<file path="config.mk">
export PLATFORM = asap7
export DESIGN_NAME = multi_channel_pulse_sequencer
export DESIGN_NICKNAME = d
export VERILOG_FILES = /design/src/rtl/multi_channel_pulse_sequencer.sv
export SDC_FILE = /design/constraint.sdc
export NUM_CORES = 2
export LEC_CHECK = 0
export ABC_AREA = 1
export BUFFER_PORTS_ARGS = -buffer_cell BUFx2_ASAP7_75t_R
export CAP_MARGIN = 10
export CORE_ASPECT_RATIO = 0.8
export CORE_MARGIN = 2.5
export CORE_UTILIZATION = 55
export CORNER = BC
export CTS_CLUSTER_SIZE = 40
export DETAILED_ROUTE_END_ITERATION = 10
export PLACE_DENSITY = 0.78
export SLEW_MARGIN = 5
export SYNTH_ARGS = -nofsm -noshare
export SYNTH_HDL_FRONTEND = slang
export SYNTH_SLANG_ARGS = --single-unit
export TNS_END_PERCENT = 5
</file>
<file path="constraint.sdc">
# times in ps, capacitances in fF
create_clock -name clk -period 540 [get_ports clk]
set_input_delay 0 -clock clk [delete_from_list [all_inputs] [get_ports clk]]
set_output_delay 0 -clock clk [all_outputs]
set_load 2 [all_outputs]
</file>
<file path="src/rtl/multi_channel_pulse_sequencer.sv">
// -----------------------------------------------------------------------------
// multi_channel_pulse_sequencer
//
// NUM_CH independent burst generators sharing one synchronous trigger. After a
// trigger, each enabled channel waits D cycles, then emits N pulses that are
// W cycles high and separated by G cycles low. Triggers that arrive while a
// channel is busy are queued (up to QUEUE_DEPTH). Triggers that arrive while
// the queue is full are dropped and set a sticky overflow flag.
//
// Ports:
//   clk          main clock
//   rst_n        asynchronous active-low reset
//   trigger_in   single-cycle trigger, synchronous to clk
//   ch_enable    per-channel enable; low flushes the channel to IDLE
//   cfg_ch       channel selected by a configuration write
//   cfg_delay    delay D (cycles)
//   cfg_width    pulse high width W (cycles, 0 treated as 1)
//   cfg_gap      low gap G between pulses (cycles, 0 treated as 1)
//   cfg_count    pulses per burst N (0 treated as 1)
//   cfg_wr       loads all four fields into the shadow registers of cfg_ch
//   ovf_clear    clears the matching sticky overflow bits
//   trigger_out  registered pulse outputs
//   busy         channel running a burst or holding queued triggers
//   seq_done     one-cycle pulse in the cycle after the last pulse falls
//   overflow     sticky: a trigger was dropped because the queue was full
// -----------------------------------------------------------------------------
module multi_channel_pulse_sequencer #(
   parameter int NUM_CH      = 4,
   parameter int DELAY_BITS  = 32,
   parameter int COUNT_BITS  = 16,
   parameter int QUEUE_DEPTH = 4
) (
   input  logic                  clk,
   input  logic                  rst_n,
   input  logic                  trigger_in,
   input  logic [NUM_CH-1:0]     ch_enable,
   input  logic [3:0]            cfg_ch,
   input  logic [DELAY_BITS-1:0] cfg_delay,
   input  logic [DELAY_BITS-1:0] cfg_width,
   input  logic [DELAY_BITS-1:0] cfg_gap,
   input  logic [COUNT_BITS-1:0] cfg_count,
   input  logic                  cfg_wr,
   input  logic [NUM_CH-1:0]     ovf_clear,
   output logic [NUM_CH-1:0]     trigger_out,
   output logic [NUM_CH-1:0]     busy,
   output logic [NUM_CH-1:0]     seq_done,
   output logic [NUM_CH-1:0]     overflow
);

   localparam int PEND_BITS = $clog2(QUEUE_DEPTH + 1);

   typedef enum logic [1:0] {IDLE, DELAY, HIGH, GAP} state_t;

   for (genvar gi = 0; gi < NUM_CH; gi++) begin : g_ch
      logic [DELAY_BITS-1:0] sh_delay, sh_width, sh_gap;
      logic [COUNT_BITS-1:0] sh_count;
      logic [DELAY_BITS-1:0] act_width, act_gap, timer;
      logic [COUNT_BITS-1:0] remaining;
      logic [PEND_BITS-1:0]  pending;
      state_t                state;
      logic                  out_q, done_q, ovf_q;
      logic                  cfg_hit, drop;

      // cfg_ch values >= NUM_CH match no channel and are ignored.
      assign cfg_hit = cfg_wr && (cfg_ch == 4'(gi));
      assign drop    = trigger_in && ch_enable[gi] && (state != IDLE) &&
                       (pending == PEND_BITS'(QUEUE_DEPTH));

      always_ff @(posedge clk or negedge rst_n) begin
         if (!rst_n) begin
            sh_delay <= '0;
            sh_width <= DELAY_BITS'(1);
            sh_gap   <= DELAY_BITS'(1);
            sh_count <= COUNT_BITS'(1);
         end else if (cfg_hit) begin
            sh_delay <= cfg_delay;
            sh_width <= cfg_width;
            sh_gap   <= cfg_gap;
            sh_count <= cfg_count;
         end
      end

      // Timer holds "cycles left minus one" in HIGH/GAP, and the remaining
      // delay in DELAY, so the terminal test is always timer == 0.
      always_ff @(posedge clk or negedge rst_n) begin
         if (!rst_n) begin
            state     <= IDLE;
            timer     <= '0;
            act_width <= DELAY_BITS'(1);
            act_gap   <= DELAY_BITS'(1);
            remaining <= '0;
            pending   <= '0;
            out_q     <= 1'b0;
            done_q    <= 1'b0;
            ovf_q     <= 1'b0;
         end else begin
            done_q <= 1'b0;
            // A drop and a clear on the same edge leave the flag set.
            ovf_q  <= (ovf_q & ~ovf_clear[gi]) | drop;
            if (!ch_enable[gi]) begin
               state   <= IDLE;
               out_q   <= 1'b0;
               pending <= '0;
            end else begin
               case (state)
                  IDLE: begin
                     if (trigger_in || (pending != '0)) begin
                        // Trigger plus backlog: consume one, queue one.
                        if (!trigger_in)
                           pending <= pending - PEND_BITS'(1);
                        timer     <= sh_delay;
                        act_width <= (sh_width == '0) ? DELAY_BITS'(1) : sh_width;
                        act_gap   <= (sh_gap == '0) ? DELAY_BITS'(1) : sh_gap;
                        remaining <= (sh_count == '0) ? COUNT_BITS'(1) : sh_count;
                        state     <= DELAY;
                     end
                  end
                  DELAY: begin
                     if (timer == '0) begin
                        state <= HIGH;
                        out_q <= 1'b1;
                        timer <= act_width - DELAY_BITS'(1);
                     end else begin
                        timer <= timer - DELAY_BITS'(1);
                     end
                  end
                  HIGH: begin
                     if (timer == '0) begin
                        out_q <= 1'b0;
                        if (remaining > COUNT_BITS'(1)) begin
                           state     <= GAP;
                           timer     <= act_gap - DELAY_BITS'(1);
                           remaining <= remaining - COUNT_BITS'(1);
                        end else begin
                           state  <= IDLE;
                           done_q <= 1'b1;
                        end
                     end else begin
                        timer <= timer - DELAY_BITS'(1);
                     end
                  end
                  GAP: begin
                     if (timer == '0) begin
                        state <= HIGH;
                        out_q <= 1'b1;
                        timer <= act_width - DELAY_BITS'(1);
                     end else begin
                        timer <= timer - DELAY_BITS'(1);
                     end
                  end
                  default: state <= IDLE;
               endcase
               // Triggers while running, including the edge that returns to
               // IDLE, go to the queue.
               if ((state != IDLE) && trigger_in &&
                   (pending != PEND_BITS'(QUEUE_DEPTH)))
                  pending <= pending + PEND_BITS'(1);
            end
         end
      end

      assign trigger_out[gi] = out_q;
      assign busy[gi]        = (state != IDLE) || (pending != '0);
      assign seq_done[gi]    = done_q;
      assign overflow[gi]    = ovf_q;
   end

endmodule

</file>
==> impl_metrics.toml <==
[status]
outcome = "complete, but fails checks"
violations = "negative hold slack"

[floorplanning]
num_rows = 128
die_h_um = 39.90
ios = 144
initial_core_util = 0.5562
core-area_um2 = 1506
dieArea_um2 = 1941
die_w_um = 48.63

[final_layout]
post-route-util = 0.6416
area_delta_synth_final_pct = 15.36
drive_gt1_frac = 0.2653
nNetsFinal = 7941
fillers = 7231
n_antenna_cell = 0

[timing]
rsz0062_at_grt = "false"
finalHoldViolations = 2
setup_violations = 0
final.period_utilization = 0.7917
skew_ps = 13.91
fmax_ghz = 2.339
slew_viol_final = 0
min_period_ps = 427.5
relSlewSlack = 0.03019
whs_ps = -2.040
fin_setup_tns_ps = 0
tightestPinTransition_ps = 310.3

[clocking]
clk_pin_slew_ps = 20
cts_tree = "built"
htree_levels = 2
cts_resized = 0
cts.path.max_buffers = 3
clock_latency_ps = 82
clockRootBuffer = "BUFx16f"
cts_num_sinks = 928
numCtsBuffers = 47

[critical_path]
crit_fanout = 29
end_kind = "register"
worst-r2r-setup-slack_ps = 112
worst_setup_path_start_kind = "register"
critical_path_required_ps = 599
arrival_ps = 486
crit_type = "reg2reg"

[grt]
grt_max_degree = 123
grt_use_total = 0.1471
grt_pass1_vias = 56212
grt_overflow = 0
grt_pass1_wl_um = 35350

[synthesis]
synth_ff_type = "DFFASRHQNx1"
synthSimpleGateAreaFrac = 0.2657
synthAdderAreaFrac = 0
avgSynthCellArea_um2 = 0.1362
yosys_register_bits = 928
synth_xor_area_frac = 0.04959
synthesis.area_um2 = 837.6
synth_compound_area_frac = 0.2065
synth_top_cell_area_share = 0.4200
synth_cell_types = 38
synth-seq-area-share = 0.4200
synth.largest_area_cell = "DFFASRHQNx1"
synth_area_leaders = "DFFASRHQNx1 42%, NAND2x1 9.7%, NOR2x1 7.2%, OA21x2 6.1%, AO21x1 5.3%"
yosysWarningCount = 1
synth_comb_area_leader = "simple AND/OR/NAND/NOR gates"
async_flop_share = 1.000
syn_inst = 6150

[drt]
wl_per_cell_um = 3.018
wl_um = 24660
drtPass1Iterations = 4
m4_length_um = 4719
vias = 65691
route.detailed.drc = 0
viasPerCell = 8.041
routed-wl-m3_um = 11260
wl_m2_um = 7320
ant_nets = 0
first_iter_violations = 1895

[placed_design]
place_hpwl_um = 16640
gp_congestion = 0.6372
port_buffers = 143

[power]
p_leak_nw = 489.4
peakVddDrop_mv = 9.857
power_mw = 13.17
powerDensity_nw_per_um2 = 13630

[worst_hold_path]
hp-class = "in2async"

[run]
max-cap-violations = 0
==> power by group <==
part | internal, mW | switching, mW
Sequential | 3.82 | 1.21
Clock | 1.35 | 0.973
Combinational | 2.73 | 3.09
Total | 7.89 | 5.27
==> cells in the final DEF, fill, tap and decap left out, types with 14 or more instances in the layout <==
cell type	netlist	final
NAND2x1	933	929
AO21x1	507	506
OAI22x1	25	25
TIEHIx1	1	928
AND4x1	152	152
INVx1	591	590
AND2x2	185	185
AOI22x1	34	34
BUFx24	0	43
BUFx2	286	923
NAND3x1	68	68
AND3x1	278	276
OA211x2	14	14
BUFx6f	2	21
OA21x2	498	498
OR2x2	18	18
XNOR2x2	40	40
XOR2x2	219	219
NOR3x1	35	35
AO22x1	23	23
NOR2x1	691	691
AOI21x1	314	314
AND5x1	15	15
OAI21x1	217	217
BUFx3	15	50
DFFASRHQNx1	928	928
==> sequential cells by signal, indices dropped and copies added, names as in the netlist, 12 cells and up <==
register and flops:
g_ch.act_width 128, g_ch.sh_gap 128, g_ch.sh_count 64, g_ch.sh_delay 128, g_ch.act_gap 128, g_ch.remaining 64
g_ch.timer 128, g_ch.sh_width 128, g_ch.pending 12
==> stage by stage <==
stage          area (um2)  instances  setup slack, ps
6_report            966.2       8170            112.5
5_1_grt             966.2       8170            106.7
4_1_cts             965.9       8169            123.6
3_5_place_dp        883.4       7309            133.9
3_3_place_gp        883.4       7309            138.5
2_1_floorplan       878.2       7077            246.4
==> synthesized netlist by cell type, types with 18 or more instances <==
cell	n
AND2x2	185
XNOR2x2	40
AO22x1	23
NOR2x1	691
OA21x2	498
NAND3x1	68
INVx1	591
BUFx2	286
NOR3x1	35
NAND2x1	933
XOR2x2	219
OAI22x1	25
DFFASRHQNx1	928
AND4x1	152
AND3x1	278
AO21x1	507
OR2x2	18
AOI21x1	314
AOI22x1	34
OAI21x1	217
==> worst max-delay path: stages, from the launching register on <==
cell and delay, ps:
DFFASRHQNx1 56, NAND2x1 17, NOR2x1 27, NAND2x1 24
NOR2x1 29, AND4x1 33, BUFx3 47, NOR2x1 25
NOR2x1 46, INVx2 47, AND2x2 31, AOI21x1 9
==> what timing repair did <==
item                      4_1_cts  5_1_grt
hold endpoints to repair     1133        0
hold buffers                  775        0
setup buffers                   0        0
==> logic make-up (layout without fill, tap and decap cells) <==
family                    after synthesis  in the layout
DFF                                   928            928
and+or+nand+nor                      2413           2413
xor gates and xnor gates              259            259
buffers and inverters                 900           1672
other                                   1            928
AOI/OAI and AO/OA                    1649           1649
==> layout make-up <==
class | count | area, um2 | area share
multi-input combinational | 4321 | 437.4 | 0.4527
tap | 321 | 9.360 | 0.009687
clock inverter | 17 | 2.070 | 0.002143
sequential | 928 | 351.8 | 0.3641
clock buffer | 68 | 24.00 | 0.02484
inverter | 597 | 26.26 | 0.02718
timing repair buffer | 990 | 74.78 | 0.07739
tie | 928 | 40.59 | 0.04201
==> layer usage <==
layer | up-vias | part of all wire | global-route usage
M7 | - | 0.00053 | 0.0007345
M6 | 6 | 0.0034 | 0.001034
M4 | 748 | 0.19 | 0.06613
M3 | 6593 | 0.46 | 0.2785
M2 | 35764 | 0.30 | 0.3353
M5 | 54 | 0.051 | 0.04544
M1 | 22526 | - | -
==> path summary, 6_finish.rpt <==
path | from | to | cells past startpoint
worst min-delay path | rst_n | g_ch[0].remaining[14] | 5
max in group asynchronous | rst_n | g_ch[1].act_gap[0] | 6
worst min register to register | g_ch[3].timer[5] | g_ch[3].timer[5] | 1
worst max-delay path | g_ch[2].timer[0] | g_ch[2].remaining[13] | 11
worst max register to register | g_ch[2].timer[0] | g_ch[2].remaining[13] | 11
min in group clk | cfg_delay[4] | g_ch[3].sh_delay[4] | 6
No activity file was read; power rests on OpenSTA's default activity.
